## config.mk

```make
export PLATFORM = ihp-sg13g2
export DESIGN_NAME = mem_port_arbiter
export DESIGN_NICKNAME = d
export VERILOG_FILES = /design/src/rtl/mem_port_arbiter.sv
export SDC_FILE = /design/constraint.sdc
export NUM_CORES = 1
export LEC_CHECK = 0
export BUFFER_PORTS_ARGS = -buffer_cell sg13g2_buf_1
export CAP_MARGIN = 40
export CORE_MARGIN = 20
export CORE_UTILIZATION = 52
export CTS_BUF_LIST = sg13g2_buf_4 sg13g2_buf_8
export DETAILED_ROUTE_END_ITERATION = 10
export HOLD_SLACK_MARGIN = 0.1
export PLACE_DENSITY = 0.94
export SYNTH_ARGS = -nofsm -noshare
export SYNTH_HDL_FRONTEND = slang
export SYNTH_SLANG_ARGS = --single-unit
```

## constraint.sdc

```tcl
create_clock -name clock -period 3 [get_ports clock]
set_input_delay 0.6 -clock clock [delete_from_list [all_inputs] [get_ports clock]]
set_output_delay 0.6 -clock clock [all_outputs]
set_load 0.005 [all_outputs]
```

## src/rtl/mem_port_arbiter.sv

```systemverilog
// mem_port_arbiter
//
// Owns the single mainMem port and shares it between three requesters: the
// program loader (preload writes), instruction fetch and the data stage.
// After reset only the loader may write. Once the loader pulses load_done the
// block switches to a pipelined scheduler. That scheduler issues at most one
// access per cycle, returns read data to the right owner RD_LAT cycles later,
// and raises stall to fetch whenever fetch loses the port.
//
// Ports
//   clock, reset_n        rising-edge clock, synchronous active-low reset
//   load_req/addr/data    loader write request (LOAD state only)
//   load_done             one-cycle pulse, loader finished -> RUN
//   load_gnt              loader write placed on the port this cycle
//   if_req/if_addr        fetch read request and PC
//   if_gnt                fetch read placed on the port this cycle
//   if_valid/data/pc      instruction return, tagged with its PC
//   if_pc_start           constant START_ADDRESS, first PC after load
//   stall                 fetch must hold its PC this cycle
//   flush                 squash every fetch return still in flight
//   d_req/wr/addr/wdata   data load/store request
//   d_gnt                 data access placed on the port this cycle
//   d_valid/d_rdata       load data return
//   d_err                 misaligned data request rejected this cycle
//   mem_*                 mainMem port (addr, data_in, data_out, acc_size,
//                         wren, enable, busy)
//   dbg_state             current scheduler state (0 = LOAD, 1 = RUN)
//
// Handshake: a requester holds its req together with its address and data
// until it sees its gnt in the same cycle. gnt=1 means the access was driven
// on mem_* that cycle, so the requester may move on at the next edge.
// Returns cannot be back-pressured. A read granted in cycle t produces exactly
// one valid pulse in cycle t+RD_LAT, unless a flush squashes that fetch.

module mem_port_arbiter #(
  parameter logic [31:0] START_ADDRESS = 32'h80020000,
  parameter int          RD_LAT        = 1,
  parameter int          STARVE_MAX    = 4
) (
  input  logic        clock,
  input  logic        reset_n,
  input  logic        load_req,
  input  logic [31:0] load_addr,
  input  logic [31:0] load_data,
  input  logic        load_done,
  output logic        load_gnt,
  input  logic        if_req,
  input  logic [31:0] if_addr,
  output logic        if_gnt,
  output logic        if_valid,
  output logic [31:0] if_data,
  output logic [31:0] if_pc,
  output logic [31:0] if_pc_start,
  output logic        stall,
  input  logic        flush,
  input  logic        d_req,
  input  logic        d_wr,
  input  logic [31:0] d_addr,
  input  logic [31:0] d_wdata,
  output logic        d_gnt,
  output logic        d_valid,
  output logic [31:0] d_rdata,
  output logic        d_err,
  output logic [31:0] mem_addr,
  output logic [31:0] mem_data_in,
  input  logic [31:0] mem_data_out,
  output logic [1:0]  mem_acc_size,
  output logic        mem_wren,
  output logic        mem_enable,
  input  logic        mem_busy,
  output logic        dbg_state
);

  localparam int CNT_W = (STARVE_MAX < 1) ? 1 : $clog2(STARVE_MAX + 1);
  localparam int HEAD  = RD_LAT - 1;

  typedef enum logic {
    S_LOAD = 1'b0,
    S_RUN  = 1'b1
  } state_t;

  state_t             state_q, state_d;
  logic [CNT_W-1:0]   starve_q, starve_d;

  // Last values driven on the address/data pins. These are replayed whenever
  // nothing issues, so the port holds steady while idle or busy.
  logic [31:0]        addr_q, wdata_q;

  // Read tag pipe: one slot per cycle of memory latency. Slot HEAD lines up
  // with mem_data_out. f = owner is fetch, pc = PC carried for fetch returns.
  logic               pipe_v  [RD_LAT];
  logic               pipe_f  [RD_LAT];
  logic [31:0]        pipe_pc [RD_LAT];

  logic               push_v, push_f;
  logic               d_misaligned, d_ok, starve_full, fetch_forced;

  // Word accesses only: the low two address bits must be zero.
  assign d_misaligned = (d_addr[1:0] != 2'b00);
  assign d_ok         = d_req && !d_misaligned;
  assign starve_full  = (starve_q >= CNT_W'(STARVE_MAX));
  assign fetch_forced = if_req && starve_full;

  assign if_pc_start  = START_ADDRESS;
  assign mem_acc_size = 2'b00;
  assign dbg_state    = state_q;

  // ---------------------------------------------------------------------
  // Next state, grants and port drive
  // ---------------------------------------------------------------------
  always_comb begin
    state_d     = state_q;
    starve_d    = starve_q;
    load_gnt    = 1'b0;
    if_gnt      = 1'b0;
    d_gnt       = 1'b0;
    d_err       = 1'b0;
    stall       = 1'b1;
    mem_enable  = 1'b0;
    mem_wren    = 1'b0;
    mem_addr    = addr_q;
    mem_data_in = wdata_q;
    push_v      = 1'b0;
    push_f      = 1'b0;

    // Nothing may reach the port while reset is asserted, even though the
    // registers only clear at the edge.
    if (reset_n) begin
      case (state_q)
        S_LOAD: begin
          if (load_req && !mem_busy) begin
            load_gnt    = 1'b1;
            mem_enable  = 1'b1;
            mem_wren    = 1'b1;
            mem_addr    = load_addr;
            mem_data_in = load_data;
          end
          // A write offered with load_done is still issued above.
          if (load_done) begin
            state_d = S_RUN;
          end
        end

        S_RUN: begin
          d_err = d_req && d_misaligned;

          if (!mem_busy) begin
            // Data beats fetch, except when fetch has been passed over
            // STARVE_MAX times in a row. A rejected (misaligned) data
            // request leaves the port free for fetch in the same cycle.
            if (d_ok && !fetch_forced) begin
              d_gnt      = 1'b1;
              mem_enable = 1'b1;
              mem_wren   = d_wr;
              mem_addr   = d_addr;
              if (d_wr) begin
                mem_data_in = d_wdata;
              end
              // Stores complete on issue; only loads expect a return.
              push_v = !d_wr;
              push_f = 1'b0;
            end else if (if_req) begin
              if_gnt     = 1'b1;
              mem_enable = 1'b1;
              mem_wren   = 1'b0;
              mem_addr   = if_addr;
              push_v     = 1'b1;
              push_f     = 1'b1;
            end
          end

          stall = if_req && !if_gnt;

          // Count data grants taken while fetch was waiting. The count does
          // not change on cycles where busy blocks everything.
          if (!if_req || if_gnt) begin
            starve_d = '0;
          end else if (d_gnt && !starve_full) begin
            starve_d = starve_q + CNT_W'(1);
          end
        end

        default: begin
          state_d = S_LOAD;
        end
      endcase
    end
  end

  // ---------------------------------------------------------------------
  // State, hold registers and read tag pipe
  // ---------------------------------------------------------------------
  always_ff @(posedge clock) begin
    if (!reset_n) begin
      state_q  <= S_LOAD;
      starve_q <= '0;
      addr_q   <= '0;
      wdata_q  <= '0;
      for (int i = 0; i < RD_LAT; i++) begin
        pipe_v[i]  <= 1'b0;
        pipe_f[i]  <= 1'b0;
        pipe_pc[i] <= '0;
      end
    end else begin
      state_q  <= state_d;
      starve_q <= starve_d;
      addr_q   <= mem_addr;
      wdata_q  <= mem_data_in;

      // A fetch issued in the flush cycle belongs to the new stream, so the
      // slot being pushed is never squashed.
      pipe_v[0]  <= push_v;
      pipe_f[0]  <= push_f;
      pipe_pc[0] <= if_addr;

      // Older fetch tags die on flush; data tags are untouched.
      for (int i = 1; i < RD_LAT; i++) begin
        pipe_v[i]  <= pipe_v[i-1] && !(flush && pipe_f[i-1]);
        pipe_f[i]  <= pipe_f[i-1];
        pipe_pc[i] <= pipe_pc[i-1];
      end
    end
  end

  // ---------------------------------------------------------------------
  // Returns
  // ---------------------------------------------------------------------
  // The head slot is live in the same cycle mem_data_out carries its word.
  // A flush in that cycle also hides the head fetch return.
  assign if_valid = reset_n && pipe_v[HEAD] &&  pipe_f[HEAD] && !flush;
  assign d_valid  = reset_n && pipe_v[HEAD] && !pipe_f[HEAD];
  assign if_data  = if_valid ? mem_data_out  : '0;
  assign if_pc    = if_valid ? pipe_pc[HEAD] : '0;
  assign d_rdata  = d_valid  ? mem_data_out  : '0;

endmodule

```

## ihp-sg13g2_excerpts/config.mk

```make
# Some lines of ihp-sg13g2/config.mk
# A value set with ?= is a default, which the design's own settings replace.
export DONT_USE_CELLS += \
sg13g2_lgcp_1 \
sg13g2_sighold \
sg13g2_slgcp_1 \
sg13g2_dfrbp_2
export IO_PLACER_V ?= Metal2
export IO_PLACER_H ?= Metal3
export MIN_ROUTING_LAYER    ?= Metal2
export MAX_ROUTING_LAYER    ?= Metal5
```

## ihp-sg13g2_excerpts/tech.lef

```lef
# Some lines of ihp-sg13g2/lef/sg13g2_tech.lef
LAYER Metal1
  TYPE ROUTING ;
  DIRECTION HORIZONTAL ;
  PITCH 0.42 ;
  WIDTH 0.16 ;
END Metal1
LAYER Metal2
  TYPE ROUTING ;
  DIRECTION VERTICAL ;
  PITCH 0.48 ;
  WIDTH 0.20 ;
END Metal2
LAYER Metal3
  TYPE ROUTING ;
  DIRECTION HORIZONTAL ;
  PITCH 0.42 ;
  WIDTH 0.20 ;
END Metal3
LAYER Metal4
  TYPE ROUTING ;
  DIRECTION VERTICAL ;
  PITCH 0.48 ;
  WIDTH 0.20 ;
END Metal4
LAYER Metal5
  TYPE ROUTING ;
  DIRECTION HORIZONTAL ;
  PITCH 0.42 ;
  WIDTH 0.20 ;
END Metal5
# Some lines of ihp-sg13g2/lef/sg13g2_stdcell.lef
SITE CoreSite
  CLASS CORE ;
  SIZE 0.48 BY 3.78 ;
END CoreSite
```

## ihp-sg13g2_excerpts/setRC.tcl

```tcl
# Some lines of ihp-sg13g2/setRC.tcl
# kohm/um and pF/um, for estimates until the routed wires are extracted.
set_layer_rc -layer Metal2 -resistance 2.53519E-03 -capacitance 1.69121E-04
set_layer_rc -layer Metal3 -resistance 1.54329E-03 -capacitance 1.82832E-04
set_layer_rc -layer Metal4 -resistance 6.31424E-04 -capacitance 1.66454E-04
set_layer_rc -layer Metal5 -resistance 6.84051E-04 -capacitance 8.57431E-05
set_wire_rc -signal -resistance 2.07259E-03 -capacitance 1.73072E-04
set_wire_rc -clock -resistance 2.48603E-03 -capacitance 1.44812E-04
```

## ihp-sg13g2_excerpts/cells.lib

```liberty
/* Excerpt of the cell library that the flow read, with its values unchanged. It holds, for a
   selection of cell families, the type with the most total area after synthesis (run 1). Some cells
   of the worst setup path after layout (run 1) are included. Some of that path's arcs have their
   delay table, with only the index points near the path's slews and loads. Where several tables fit
   an arc's edges, the slowest sets its delay; tables that set no delay on this path are left out.
   Everything else is left out. */
/* ihp-sg13g2/lib/sg13g2_stdcell_typ_1p20V_25C.lib */
library (sg13g2_stdcell_typ_1p20V_25C) {
  delay_model : table_lookup;
  capacitive_load_unit (1,pf);
  leakage_power_unit : "1pW";
  time_unit : "1ns";
  voltage_unit : "1V";
  input_threshold_pct_fall : 50;
  input_threshold_pct_rise : 50;
  nom_temperature : 25;
  nom_voltage : 1.2;
  output_threshold_pct_fall : 50;
  output_threshold_pct_rise : 50;
  slew_lower_threshold_pct_fall : 20;
  slew_lower_threshold_pct_rise : 20;
  slew_upper_threshold_pct_fall : 80;
  slew_upper_threshold_pct_rise : 80;
  operating_conditions (sg13g2_stdcell_typ_1p20V_25C) {
    process : 1;
    temperature : 25;
    voltage : 1.2;
  }
  lu_table_template (TIMING_DELAY_7x7ds1) {
    variable_1 : input_net_transition;
    variable_2 : total_output_net_capacitance;
  }
  cell (sg13g2_a22oi_1) {
    area : 10.8486;
    pin (Y) {
      direction : "output";
      function : "!((A1*A2)+(B1*B2))";
      max_capacitance : 0.3;
      timing () {
        related_pin : "B1";
        timing_sense : negative_unate;
        timing_type : combinational;
        when : "(A1 * !A2)";
        cell_fall (TIMING_DELAY_7x7ds1) {
          index_1 ("0.0186, 0.0966, 0.174");
          index_2 ("0.001, 0.0234");
          values ( \
            "0.0392895, 0.132523", \
            "0.0650739, 0.169775", \
            "0.0807496, 0.201356" \
          );
        }
      }
    }
    pin (A1) {
      direction : "input";
      capacitance : 0.00310361;
      rise_capacitance : 0.00308057;
      fall_capacitance : 0.00312665;
    }
    pin (A2) {
      direction : "input";
      capacitance : 0.00309569;
      rise_capacitance : 0.00314706;
      fall_capacitance : 0.00304433;
    }
    pin (B1) {
      direction : "input";
      capacitance : 0.00303787;
      rise_capacitance : 0.00317505;
      fall_capacitance : 0.0029007;
    }
    pin (B2) {
      direction : "input";
      capacitance : 0.00301539;
      rise_capacitance : 0.00307879;
      fall_capacitance : 0.002952;
    }
  }
  cell (sg13g2_and2_1) {
    area : 9.072;
    cell_leakage_power : 137.61;
    pin (X) {
      direction : "output";
      function : "(A*B)";
      max_capacitance : 0.3;
      timing () {
        related_pin : "A";
        timing_sense : positive_unate;
        timing_type : combinational;
        cell_rise (TIMING_DELAY_7x7ds1) {
          index_1 ("0.0186, 0.0966, 0.174");
          index_2 ("0.001, 0.0234, 0.039");
          values ( \
            "0.0662975, 0.135082, 0.178785", \
            "0.0984872, 0.168245, 0.211872", \
            "0.119611, 0.190195, 0.234048" \
          );
        }
      }
      timing () {
        related_pin : "B";
        timing_sense : positive_unate;
        timing_type : combinational;
        cell_rise (TIMING_DELAY_7x7ds1) {
          index_1 ("0.0966, 0.174, 0.3294");
          index_2 ("0.001, 0.0234, 0.039");
          values ( \
            "0.101782, 0.171414, 0.21506", \
            "0.12286, 0.19369, 0.237393", \
            "0.153264, 0.226618, 0.270243" \
          );
        }
      }
    }
    pin (A) {
      direction : "input";
      capacitance : 0.00254256;
      rise_capacitance : 0.00254437;
      fall_capacitance : 0.00254074;
    }
    pin (B) {
      direction : "input";
      capacitance : 0.00253612;
      rise_capacitance : 0.0025895;
      fall_capacitance : 0.00248274;
    }
  }
  cell (sg13g2_buf_1) {
    area : 7.2576;
    pin (X) {
      direction : "output";
      function : "A";
      max_capacitance : 0.3;
      timing () {
        related_pin : "A";
        timing_sense : positive_unate;
        timing_type : combinational;
        cell_rise (TIMING_DELAY_7x7ds1) {
          index_1 ("0.0186, 0.0966, 0.174");
          index_2 ("0.001, 0.0234, 0.039, 0.0648");
          values ( \
            "0.0497009, 0.115315, 0.158891, 0.230819", \
            "0.0829743, 0.149228, 0.192875, 0.26469", \
            "0.103788, 0.170779, 0.214343, 0.286279" \
          );
        }
      }
    }
    pin (A) {
      direction : "input";
      capacitance : 0.00226339;
      rise_capacitance : 0.00229273;
      fall_capacitance : 0.00223405;
    }
  }
  cell (sg13g2_dfrbpq_1) {
    area : 48.9888;
    cell_leakage_power : 510.516;
    pin (Q) {
      direction : "output";
      function : "IQ";
      max_capacitance : 0.3;
    }
    pin (CLK) {
      direction : "input";
      capacitance : 0.00276968;
      rise_capacitance : 0.00296935;
      fall_capacitance : 0.00253673;
    }
    pin (D) {
      direction : "input";
      capacitance : 0.00141962;
      rise_capacitance : 0.00140953;
      fall_capacitance : 0.00142972;
    }
    pin (RESET_B) {
      direction : "input";
      capacitance : 0.00508666;
      rise_capacitance : 0.00509659;
      fall_capacitance : 0.00507838;
    }
    ff (IQ,IQN) {
      clear : "RESET_B'";
      clocked_on : "CLK";
      next_state : "D";
    }
  }
  cell (sg13g2_o21ai_1) {
    area : 9.072;
    cell_leakage_power : 126.64;
    pin (Y) {
      direction : "output";
      function : "!((A1+A2)*B1)";
      max_capacitance : 0.3;
      timing () {
        related_pin : "B1";
        timing_sense : negative_unate;
        timing_type : combinational;
        when : "(!A1 * A2)";
        cell_rise (TIMING_DELAY_7x7ds1) {
          index_1 ("0.0966, 0.174");
          index_2 ("0.001, 0.0234");
          values ( \
            "0.049992, 0.147256", \
            "0.0625123, 0.18345" \
          );
        }
      }
    }
    pin (A1) {
      direction : "input";
      capacitance : 0.00337155;
      rise_capacitance : 0.00346418;
      fall_capacitance : 0.00327892;
    }
    pin (A2) {
      direction : "input";
      capacitance : 0.0033406;
      rise_capacitance : 0.00352754;
      fall_capacitance : 0.00315366;
    }
    pin (B1) {
      direction : "input";
      capacitance : 0.00320963;
      rise_capacitance : 0.00329962;
      fall_capacitance : 0.00311964;
    }
  }
}
```

* Cells and area after synthesis (run 1), for the excerpt's cell types
** Instances and area
- dfrbpq_1 :: number 102, area 4996.9 um^2
- and2_1 :: number 170, area 1542.2 um^2
- o21ai_1 :: number 121, area 1097.7 um^2
- a22oi_1 :: number 49, area 531.6 um^2
- buf_1 :: number 57, area 413.7 um^2
- types not in the excerpt (26) :: number 314, area 3271.4 um^2
- all cells :: number 813, area 11853.4 um^2

* Slew, load and delay along the final worst setup path (run 1)
Extracted parasitics: loads include the wires, and delays are computed at the effective capacitance, not at the whole load.
** Launch
- Path kind :: in2out
- Arrival at the input port :: 0.6000 ns
** Arc by arc
- buf_1 :: timing arc A -> X, transitions rise -> rise, input wire delay 0.0002 ns, input transition 0.0005 ns, load 0.0144 pF, cell delay 0.0812 ns, arrival at the output 0.6814 ns
- buf_1 :: timing arc A -> X, transitions rise -> rise, input wire delay 0.0001 ns, input transition 0.0662 ns, load 0.0373 pF, cell delay 0.1745 ns, arrival at the output 0.8561 ns
- and2_1 :: timing arc A -> X, transitions rise -> rise, input wire delay 0.0002 ns, input transition 0.1571 ns, load 0.0280 pF, cell delay 0.1981 ns, arrival at the output 1.0543 ns
- buf_1 :: timing arc A -> X, transitions rise -> rise, input wire delay 0.0004 ns, input transition 0.1222 ns, load 0.0307 pF, cell delay 0.1762 ns, arrival at the output 1.2309 ns
- buf_1 :: timing arc A -> X, transitions rise -> rise, input wire delay 0.0009 ns, input transition 0.1311 ns, load 0.0242 pF, cell delay 0.1609 ns, arrival at the output 1.3928 ns
- buf_1 :: timing arc A -> X, transitions rise -> rise, input wire delay 0.0003 ns, input transition 0.1054 ns, load 0.0319 pF, cell delay 0.1751 ns, arrival at the output 1.5682 ns
- and2_1 :: timing arc B -> X, transitions rise -> rise, input wire delay 0.0006 ns, input transition 0.1360 ns, load 0.0076 pF, cell delay 0.1332 ns, arrival at the output 1.7021 ns
- a22oi_1 :: timing arc B1 -> Y, transitions rise -> fall, input wire delay 0.0001 ns, input transition 0.0450 ns, load 0.0098 pF, cell delay 0.0859 ns, arrival at the output 1.7881 ns
- o21ai_1 :: timing arc B1 -> Y, transitions fall -> rise, input wire delay 0.0001 ns, input transition 0.1017 ns, load 0.0044 pF, cell delay 0.0658 ns, arrival at the output 1.8540 ns
- buf_1 :: timing arc A -> X, transitions rise -> rise, input wire delay 0.0000 ns, input transition 0.0941 ns, load 0.0110 pF, cell delay 0.1115 ns, arrival at the output 1.9656 ns
** End of the path
- Arrival :: 1.9657 ns
- Required time :: 2.4000 ns
- Setup slack :: 0.4343 ns

==> impl_metrics.csv, run 1 <==
group,metric,value,unit
place,detailed_place_hpwl,31500,um
die,core,22200,sq um
cts,cts_tree,"done",
grt,antenna_found_initial,0,
yosys,synth_area_per_cell,14.6,sq um
worst_setup_path,cp_common_cell,"buf_1",
worst_setup_path,required,2.40,ns
yosys,ys.warnings.count,1,
grt,grt_max_degree,17,
timing,setup-violations-final,0,
detailed_routing,via_per_inst,5.47,
timing,period_minus_slack,2.57,ns
place,placed_cells,1305,
yosys,ys_top_cells_by_count,"and2_1 (170), o21ai_1 (121), dfrbpq_1 (102)",
grt,grt_usage,0.129,
worst_setup_path,cp.arrival,1.97,ns
worst_hold_path,holdCritStartpoint,"addr_q[0]$_SDFF_PN0_",
timing,whs,0.308,ns
cells_and_area,drive_above_1_share,0.0225,
timing,max_freq,390,MHz
place,port_buffers,370,
cells_and_area,final_net_count,1525,
timing,worstMarginPinSlew,0.400,ns
worst_hold_path,hp-class,"reg -> reg",
die,die_w,191,um
cts,htreeDepth,4,
detailed_routing,wl_per_cell,27.5,um
worst_setup_path,crit_family,"buffers and inverters",
detailed_routing,wl_metal2,17500,um
timing,finalCritPeriodShare,0.855,
detailed_routing,totalWireLength,36600,um
cells_and_area,stdcell_count,1332,
cts,holdBufCountCts,0,
cells_and_area,fin_util,0.700,
grt,overflow,0,
detailed_routing,wl_metal4,2250,um
die,die_y,191,um
pwr,p_leak,499,nW
cts,clkLatencyLatePin,0.23,ns
yosys,synth_ff_type,"dfrbpq_1",
place,gp_congestion,0.681,
die,rows,39,
timing,slew_violations,0,
cells_and_area,syn2layout_area_growth,31.2,%
yosys,ys_ff_latch,102,
cts,cts.path.max_buffers,2,
worst_setup_path,startpoint,"reset_n",
worst_setup_path,max_stage_delay,0.20,ns
pwr,power-per-cell-area,201,nW/um^2
yosys,seq_area_frac_synth,0.422,
cells_and_area,insertedDiodeCount,0,
detailed_routing,drtIter0Drc,495,
timing,finClkSkew,0.00306,ns
yosys,synth_top_area_share,0.422,
yosys,yosysTopAreaCell,"dfrbpq_1",
cts,root_buffer,"buf_8",
pwr,ir_worst_vdd,6720,uV
yosys,ys_top_cells_by_area,"dfrbpq_1 (42%), and2_1 (13%), o21ai_1 (9.3%)",
cts,postCtsSetupRepairBufs,0,
yosys,syn_area,11900,sq um
job,maxCapViolations,0,
grt,grt_pass1_wl,53100,um
die,die_area,36500,sq um
timing,rsz0062_at_grt,"false",
yosys,synthCells,813,
worst_setup_path,worstSetupEndpointType,"output port",
die,initial_core_util,0.534,
worst_setup_path,worstPathMaxFanout,8,
yosys,yosysMostFrequentCell,"and2_1",
grt,grt_pass1_vias,7040,
timing,drv_fanout,1,
cts,path_clk_slew,0.03,ns
status,violations,"max-fanout violations",
detailed_routing,final_antenna_net_count,0,
detailed_routing,vias,7290,
worst_setup_path,crit_chain,"buf_1, buf_1, and2_1, buf_1, buf_1, buf_1, and2_1, a22oi_1, o21ai_1, buf_1",
cts,cts_buffers,17,
detailed_routing,drc,0,
die,top_level_ports,405,
timing,maxSlewHeadroom,0.841,
die,tap_cells,0,
yosys,synth_cell_types,31,
worst_setup_path,crit_buf_inv,6,
worst_setup_path,crit_path_start_kind,"input pin",
status,status,"complete, but fails checks",
timing,hold_viol_final,0,
detailed_routing,dr.pass1.iters,5,
worst_setup_path,slowest_stage,"and2_1",
worst_setup_path,regToRegStartpoint,"dbg_state$_SDFF_PN0_",
cts,clock-sinks,102,
timing,finalSetupTns,0,ns
detailed_routing,wl_metal3,16800,um
cts,cts.repair.resized,0,
worst_setup_path,crit_type,"in -> out",
sequential cells by signal, summed over array words and instances, names as in the netlist:
name,count
addr_q,32
pipe_f,1
pipe_v,1
dbg_state,1
starve_q,3
wdata_q,32
pipe_pc,32
power by group:
group | switching [mW] | internal (mW)
combinational | 0.243 | 0.165
sequential | 0.0212 | 1.93
clock | 0.347 | 0.424
path summary, 6_finish.rpt:
check / endpoint / slack, ns / cells past startpoint
min: addr_q[0]$_SDFF_PN0_ / 0.31 / 2
max: mem_data_in[13] / 0.43 / 10
max reg2reg: addr_q[14]$_SDFF_PN0_ / 1.45 / 7
min reg2reg: addr_q[0]$_SDFF_PN0_ / 0.31 / 2
metrics by stage:
stage	worst slack [ns]	total power, mW	area (sq um)
2_1_floorplan	1.06	2.20	12800
5_1_grt	0.288	3.23	15600
6_report	0.434	3.13	15600
3_3_place_gp	0.512	2.35	15100
3_5_place_dp	0.438	2.36	15100
4_1_cts	0.432	3.13	15600
placed cells by master, fill, tap and decap left out, types with 3 or more instances in the layout:
cell type / n
buf_1: 458
and2_1: 170
o21ai_1: 121
tiehi: 104
dfrbpq_1: 102
nand2_1: 74
inv_1: 52
a22oi_1: 49
a21oi_1: 35
tielo: 32
mux2_1: 25
a221oi_1: 22
a21o_1: 19
buf_8: 17
nor2_1: 9
and3_1: 9
nor3_1: 6
nand3_1: 5
nor2b_1: 4
nand2_2: 4
buf_2: 3
final cells by class:
| cell class | instances | area, sq um |
|---|---|---|
| clock inverters | 10 | 54.4 |
| multi-input cells | 562 | 5520 |
| clock buffers | 17 | 401 |
| tie cells | 136 | 987 |
| repair buffers | 461 | 3350 |
| inverters | 44 | 243 |
| fillers | 1095 | 6670 |
| flip-flops and latches | 102 | 5000 |
tightest hold or removal path, stage by stage (launching register included):
cell	delay (ns)
dfrbpq_1	0.17
nand3_1	0.05
o21ai_1	0.06
cells by family after synthesis:
group	synth area share
simple gates	0.213
compound gates	0.214
buf+inv	0.112
flops	0.422
mux	0.0383
other cells	0.00122
routing by layer:
metal,vias to the layer above,GRT usage,share of wire
Metal5,-,0,0.00066
Metal4,4,0.00556,0.061
Metal3,331,0.205,0.46
Metal2,3264,0.322,0.48
Metal1,3691,-,-
(Power assumes the default switching activity.)
==> run 2: changes to the inputs <==
--- a/config.mk
+++ b/config.mk
@@ -7,7 +7,6 @@
 export LEC_CHECK = 0
 export BUFFER_PORTS_ARGS = -buffer_cell sg13g2_buf_1
 export CAP_MARGIN = 40
-export CORE_MARGIN = 20
 export CORE_UTILIZATION = 52
 export CTS_BUF_LIST = sg13g2_buf_4 sg13g2_buf_8
 export DETAILED_ROUTE_END_ITERATION = 10
==> run 2 against run 1 <==
  * The flow still finishes with violations (max-fanout violations)
  * Combinational power is essentially flat
  * Global-route usage increased by 0.068 points
  * Worst hold slack better by 0.0063 ns
  * Register-to-register slack about the same
  * Core utilization grew 0.098 points
  * Flip-flop and latch count is the same
  * Sequential share of layout area hardly changed
  * Non-clock buffer count up 3
==> impl_metrics.csv, run 2 (synthesis gave the netlist of run 1 again) <==
group,metric,value,unit
timing,maxSlewHeadroom,0.837,
detailed_routing,wl_per_cell,26.7,um
worst_setup_path,regToRegStartpoint,"starve_q[2]$_SDFFE_PN0P_",
place,placed_cells,1308,
cts,path_clk_slew,0.03,ns
pwr,pwr-share-seq,0.623,
grt,grt_usage,0.130,
cells_and_area,drive_above_1_share,0.0225,
pwr,p_clk_frac,0.245,
die,die_w,186,um
die,initial_core_util,0.534,
timing,worstMarginPinSlew,0.409,ns
die,die_y,186,um
place,postPlaceCellArea,15100,sq um
worst_setup_path,required,2.40,ns
worst_setup_path,max_stage_delay,0.23,ns
timing,finClkSkew,0.00501,ns
worst_setup_path,crit_type,"in -> out",
timing,max_freq,389,MHz
worst_setup_path,crit_chain,"buf_1, a21oi_1, and3_1, buf_1, buf_1, a221oi_1, a21oi_1, a21o_1, buf_1",
detailed_routing,vias,7259,
place,detailed_place_hpwl,30400,um
pwr,ir_worst_vdd,12700,uV
worst_setup_path,worst_r2r_path_depth,8,
cells_and_area,stdcell_count,1335,
die,core,22200,sq um
worst_setup_path,cp_common_cell,"buf_1",
detailed_routing,final_antenna_net_count,0,
worst_hold_path,whs_path_depth,2,
cts,postCtsSetupRepairBufs,0,
worst_setup_path,cp.arrival,1.97,ns
worst_setup_path,worstPathMaxFanout,8,
cts,clkLatencyLatePin,0.23,ns
worst_setup_path,rr_endpoint,"wdata_q[8]$_SDFF_PN0_",
worst_hold_path,hp-class,"reg -> reg",
worst_hold_path,holdPathEnd,"addr_q[0]$_SDFF_PN0_",
die,top_level_ports,405,
cts,cts_tree,"done",
timing,finalCritPeriodShare,0.858,
grt,overflow,0,
cts,cts.path.max_buffers,2,
worst_setup_path,reg2reg_slack,1.44,ns
cts,htreeDepth,4,
cells_and_area,mostFrequentLayoutCells,"buf_1 (461), and2_1 (170), o21ai_1 (121)",
pwr,comb_power_share,0.131,
cts,cts.repair.resized,0,
status,status,"complete, but fails checks",
cells_and_area,fin_util,0.701,
grt,grt_pass1_wl,51100,um
cells_and_area,largestRegisters,"addr_q: 32 flops, pipe_pc: 32 flops, wdata_q: 32 flops",
place,gp_congestion,0.604,
cells_and_area,nFillCells,1066,
cts,holdBufCountCts,0,
cts,cts_buffers,17,
die,die_area,34600,sq um
detailed_routing,via_per_inst,5.44,
timing,period_minus_slack,2.57,ns
grt,grt_pass1_vias,7124,
pwr,power,3.13,mW
cts,clock-sinks,102,
cells_and_area,insertedDiodeCount,0,
pwr,p_leak,506,nW
cells_and_area,design_area,15600,sq um
die,rows,39,
status,violations,"max-fanout violations",
detailed_routing,drc,0,
cts,root_buffer,"buf_8",
cells_and_area,layout_commonest_cell,"buf_1",
timing,setup-violations-final,0,
cells_and_area,syn2layout_area_growth,31.4,%
cells_and_area,final_net_count,1528,
pwr,power.switching,0.609,mW
place,port_buffers,370,
timing,finalSetupTns,0,ns
grt,grt_max_degree,17,
grt,antenna_found_initial,0,
detailed_routing,totalWireLength,35700,um
pwr,swShare,0.195,
detailed_routing,drtIter0Drc,636,
pwr,power-per-cell-area,201,nW/um^2
detailed_routing,dr.pass1.iters,5,
timing,drv_fanout,1,
worst_hold_path,holdCritStartpoint,"addr_q[0]$_SDFF_PN0_",
timing,rsz0062_at_grt,"false",
pwr,p_int,2.52,mW
timing,slew_violations,0,
die,tap_cells,0,
job,maxCapViolations,0,
worst_setup_path,slowest_stage,"and3_1",
timing,hold_viol_final,0,
worst_setup_path,worstSetupEndpointType,"output port",
worst_setup_path,crit_path_start_kind,"input pin",
[run 2: cell types whose count changed in the layout (fill, tap and decap cells not counted), sizes merged]
cell / previous run / this run
buf: 478 / 481
[run 2: how the worst max path moves through the flow]
stage,startpoint,endpoint,cells past startpoint
6_report,mem_busy,mem_addr[19],9
5_1_grt,d_req,mem_addr[19],9
4_1_cts,mem_busy,mem_addr[19],9
3_5_place_dp,mem_busy,mem_addr[19],9
3_3_place_gp,d_req,mem_addr[26],9
2_1_floorplan,d_addr[1],mem_data_in[10],7
[run 2: area by class of cell]
type,instances,area (sq um),area share
clock buffers,17,401,0.0257
clock inverters,10,54.4,0.00350
tie cells,136,987,0.0634
multi-input cells,562,5520,0.354
inverters,44,243,0.0156
flip-flops and latches,102,5000,0.321
repair buffers,464,3370,0.217
[run 2: worst max-delay path: cells and delay by family]
family | cells | cell delay (ns)
buffers and inverters | 4 | 0.63
AO/OA/AOI/OAI | 4 | 0.50
AND/OR/NAND/NOR | 1 | 0.23
[run 2: stage by stage]
stage	hold slack, ns	setup slack, ns
3_3_place_gp	0.294	0.582
2_1_floorplan	0.279	1.06
3_5_place_dp	0.306	0.513
4_1_cts	0.315	0.429
6_report	0.315	0.426
5_1_grt	0.340	0.326
[run 2: power groups by stage]
stage | Clock (mW) | Combinational (mW) | Sequential [mW]
final | 0.766 | 0.411 | 1.95
after detailed placement | 0 | 0.395 | 1.97
after CTS | 0.776 | 0.400 | 1.95
after floorplan | 0 | 0.246 | 1.96
after global placement | 0 | 0.384 | 1.96
after global routing | 0.828 | 0.454 | 1.95
[run 2: metal layers]
layer,vias to the layer above,routed length (um),GRT usage,part of all wire
Metal1,3706,-,-,-
Metal2,3205,17600,0.325,0.49
Metal3,343,15900,0.201,0.45
Metal4,5,2140,0.00852,0.060
Metal5,-,34,0,0.00095
==> run 3: changes to the inputs <==
--- a/config.mk
+++ b/config.mk
@@ -12,6 +12,7 @@
 export DETAILED_ROUTE_END_ITERATION = 10
 export HOLD_SLACK_MARGIN = 0.1
 export PLACE_DENSITY = 0.94
+export SLEW_MARGIN = 20
 export SYNTH_ARGS = -nofsm -noshare
 export SYNTH_HDL_FRONTEND = slang
 export SYNTH_SLANG_ARGS = --single-unit
==> constraint.sdc (replaced) <==
create_clock -name clock -period 3.3 [get_ports clock]
set_input_delay 0.66 -clock clock [delete_from_list [all_inputs] [get_ports clock]]
set_output_delay 0.66 -clock clock [all_outputs]
set_load 0.005 [all_outputs]
==> run 3 against run 2 <==
  * The flow still finishes with violations (max-fanout violations)
  * Setup slack better by 0.13 ns
  * Sequential power decreased by 9%
  * Count of clock-buffer cells in the layout is the same
  * Combinational power shrank 10%
  * Flip-flop and latch count is the same
  * Clock skew decreased by 0.0016 ns
  * Die area unchanged
  * Largest cell class unchanged
==> impl_metrics.csv, run 3 (synthesis gave the netlist of run 1 again) <==
group,metric,value,unit
cts,holdBufCountCts,0,
pwr,ir_worst_vdd,2860,uV
cts,postCtsSetupRepairBufs,0,
die,top_level_ports,405,
timing,hold_viol_final,0,
cells_and_area,insertedDiodeCount,0,
pwr,p_leak,501,nW
worst_hold_path,hp-class,"reg -> reg",
worst_setup_path,crit_type,"in -> out",
cts,cts.path.max_buffers,2,
cts,cts_tree,"done",
grt,grt_pass1_wl,50400,um
job,maxCapViolations,0,
cts,root_buffer,"buf_8",
detailed_routing,wl_per_cell,26.3,um
detailed_routing,totalWireLength,35000,um
cells_and_area,syn2layout_area_growth,31.1,%
cts,path_clk_slew,0.03,ns
worst_hold_path,holdPathEnd,"addr_q[0]$_SDFF_PN0_",
detailed_routing,vias,7224,
cells_and_area,design_area,15500,sq um
place,detailed_place_hpwl,29800,um
cells_and_area,stdcell_count,1331,
grt,antenna_found_initial,0,
worst_setup_path,crit_chain,"buf_1, nor2b_2, buf_1, buf_1, buf_1, nand2_1, o21ai_1, a22oi_1, o21ai_1, buf_1",
worst_setup_path,regToRegStartpoint,"starve_q[2]$_SDFFE_PN0P_",
cells_and_area,largestRegisters,"addr_q: 32 flops, pipe_pc: 32 flops, wdata_q: 32 flops",
cts,clkLatencyLatePin,0.23,ns
worst_setup_path,cp.arrival,2.08,ns
timing,worstMarginPinSlew,0.343,ns
worst_hold_path,whs_path_depth,2,
timing,finalSetupTns,0,ns
pwr,power,2.84,mW
grt,grt_pass1_vias,7142,
die,tap_cells,0,
die,rows,39,
detailed_routing,drtIter0Drc,531,
place,postPlaceCellArea,15100,sq um
worst_setup_path,worstPathMaxFanout,8,
worst_setup_path,crit_family,"buffers and inverters",
die,die_w,186,um
worst_setup_path,crit_buf_inv,5,
worst_setup_path,cp_common_cell,"buf_1",
place,gp_congestion,0.604,
grt,overflow,0,
cts,htreeDepth,4,
worst_hold_path,holdCritStartpoint,"addr_q[0]$_SDFF_PN0_",
timing,setup-violations-final,0,
grt,grt_max_degree,17,
timing,finalCritPeriodShare,0.830,
timing,layout_setup_ws,0.560,ns
status,violations,"max-fanout violations",
cells_and_area,mostFrequentLayoutCells,"buf_1 (459), and2_1 (170), o21ai_1 (121)",
place,port_buffers,370,
timing,rsz0062_at_grt,"false",
place,pre_cts_ws,0.559,ns
cells_and_area,final_net_count,1524,
die,initial_core_util,0.534,
timing,period_minus_slack,2.74,ns
detailed_routing,via_per_inst,5.43,
worst_setup_path,worst_r2r_path_depth,8,
cells_and_area,drive_above_1_share,0.0210,
detailed_routing,drc,0,
detailed_routing,final_antenna_net_count,0,
timing,slew_violations,0,
timing,maxSlewHeadroom,0.863,
worst_setup_path,crit_path_start_kind,"input pin",
cts,clock-sinks,102,
worst_setup_path,reg2reg_slack,1.73,ns
place,placed_cells,1304,
cells_and_area,layout_commonest_cell,"buf_1",
detailed_routing,dr.pass1.iters,4,
die,die_area,34600,sq um
worst_setup_path,required,2.64,ns
worst_setup_path,worstSetupEndpointType,"output port",
worst_setup_path,max_stage_delay,0.26,ns
status,status,"complete, but fails checks",
worst_setup_path,rr_endpoint,"wdata_q[2]$_SDFF_PN0_",
die,die_y,186,um
cells_and_area,nFillCells,1100,
cts,cts.repair.resized,0,
timing,drv_fanout,1,
pwr,power-per-cell-area,183,nW/um^2
timing,max_freq,365,MHz
timing,finClkSkew,0.00337,ns
grt,grt_usage,0.128,
die,core,22200,sq um
cts,cts_buffers,17,
worst_setup_path,slowest_stage,"buf_1",
[run 3: worst max path at each step]
stage	slack, ns	depth (start not counted)	end	start
3_3_place_gp	0.64	10	mem_data_in[9]	mem_busy
6_report	0.56	10	mem_data_in[8]	mem_busy
2_1_floorplan	1.24	7	mem_data_in[10]	d_addr[1]
3_5_place_dp	0.56	10	mem_data_in[8]	mem_busy
5_1_grt	0.39	10	mem_data_in[8]	mem_busy
4_1_cts	0.56	10	mem_data_in[8]	mem_busy
[run 3: layer usage]
metal	GRT usage	up-vias	wire length [um]
Metal1	-	3696	-
Metal2	0.320	3261	17500
Metal3	0.201	265	16000
Metal4	0.00284	2	1500
Metal5	0.000618	-	40
[run 3: where the power goes]
part	internal (mW)	total (mW)	switching, mW
Sequential	1.75	1.77	0.0178
Combinational	0.150	0.370	0.220
Clock	0.385	0.699	0.313
[run 3: worst min-delay path: stages (launching register included)]
cell      delay [ns]
dfrbpq_1        0.17
nand3_1         0.05
o21ai_1         0.06
[run 3: per-stage QoR]
| step | utilization | hold WS [ns] |
|---|---|---|
| 4_1_cts | 0.699 | 0.320 |
| 2_1_floorplan | - | 0.279 |
| 5_1_grt | 0.699 | 0.339 |
| 3_5_place_dp | 0.679 | 0.310 |
| 3_3_place_gp | 0.679 | 0.288 |
| 6_report | 0.699 | 0.317 |
[run 3: area by class of cell]
type,instances,area (sq um),share of cell area
multi-input combinational,562,5520,0.355
sequential,102,5000,0.322
timing repair buffer,460,3340,0.215
tie,136,987,0.0635
clock buffer,17,401,0.0258
inverter,44,243,0.0156
clock inverter,10,54.4,0.00350
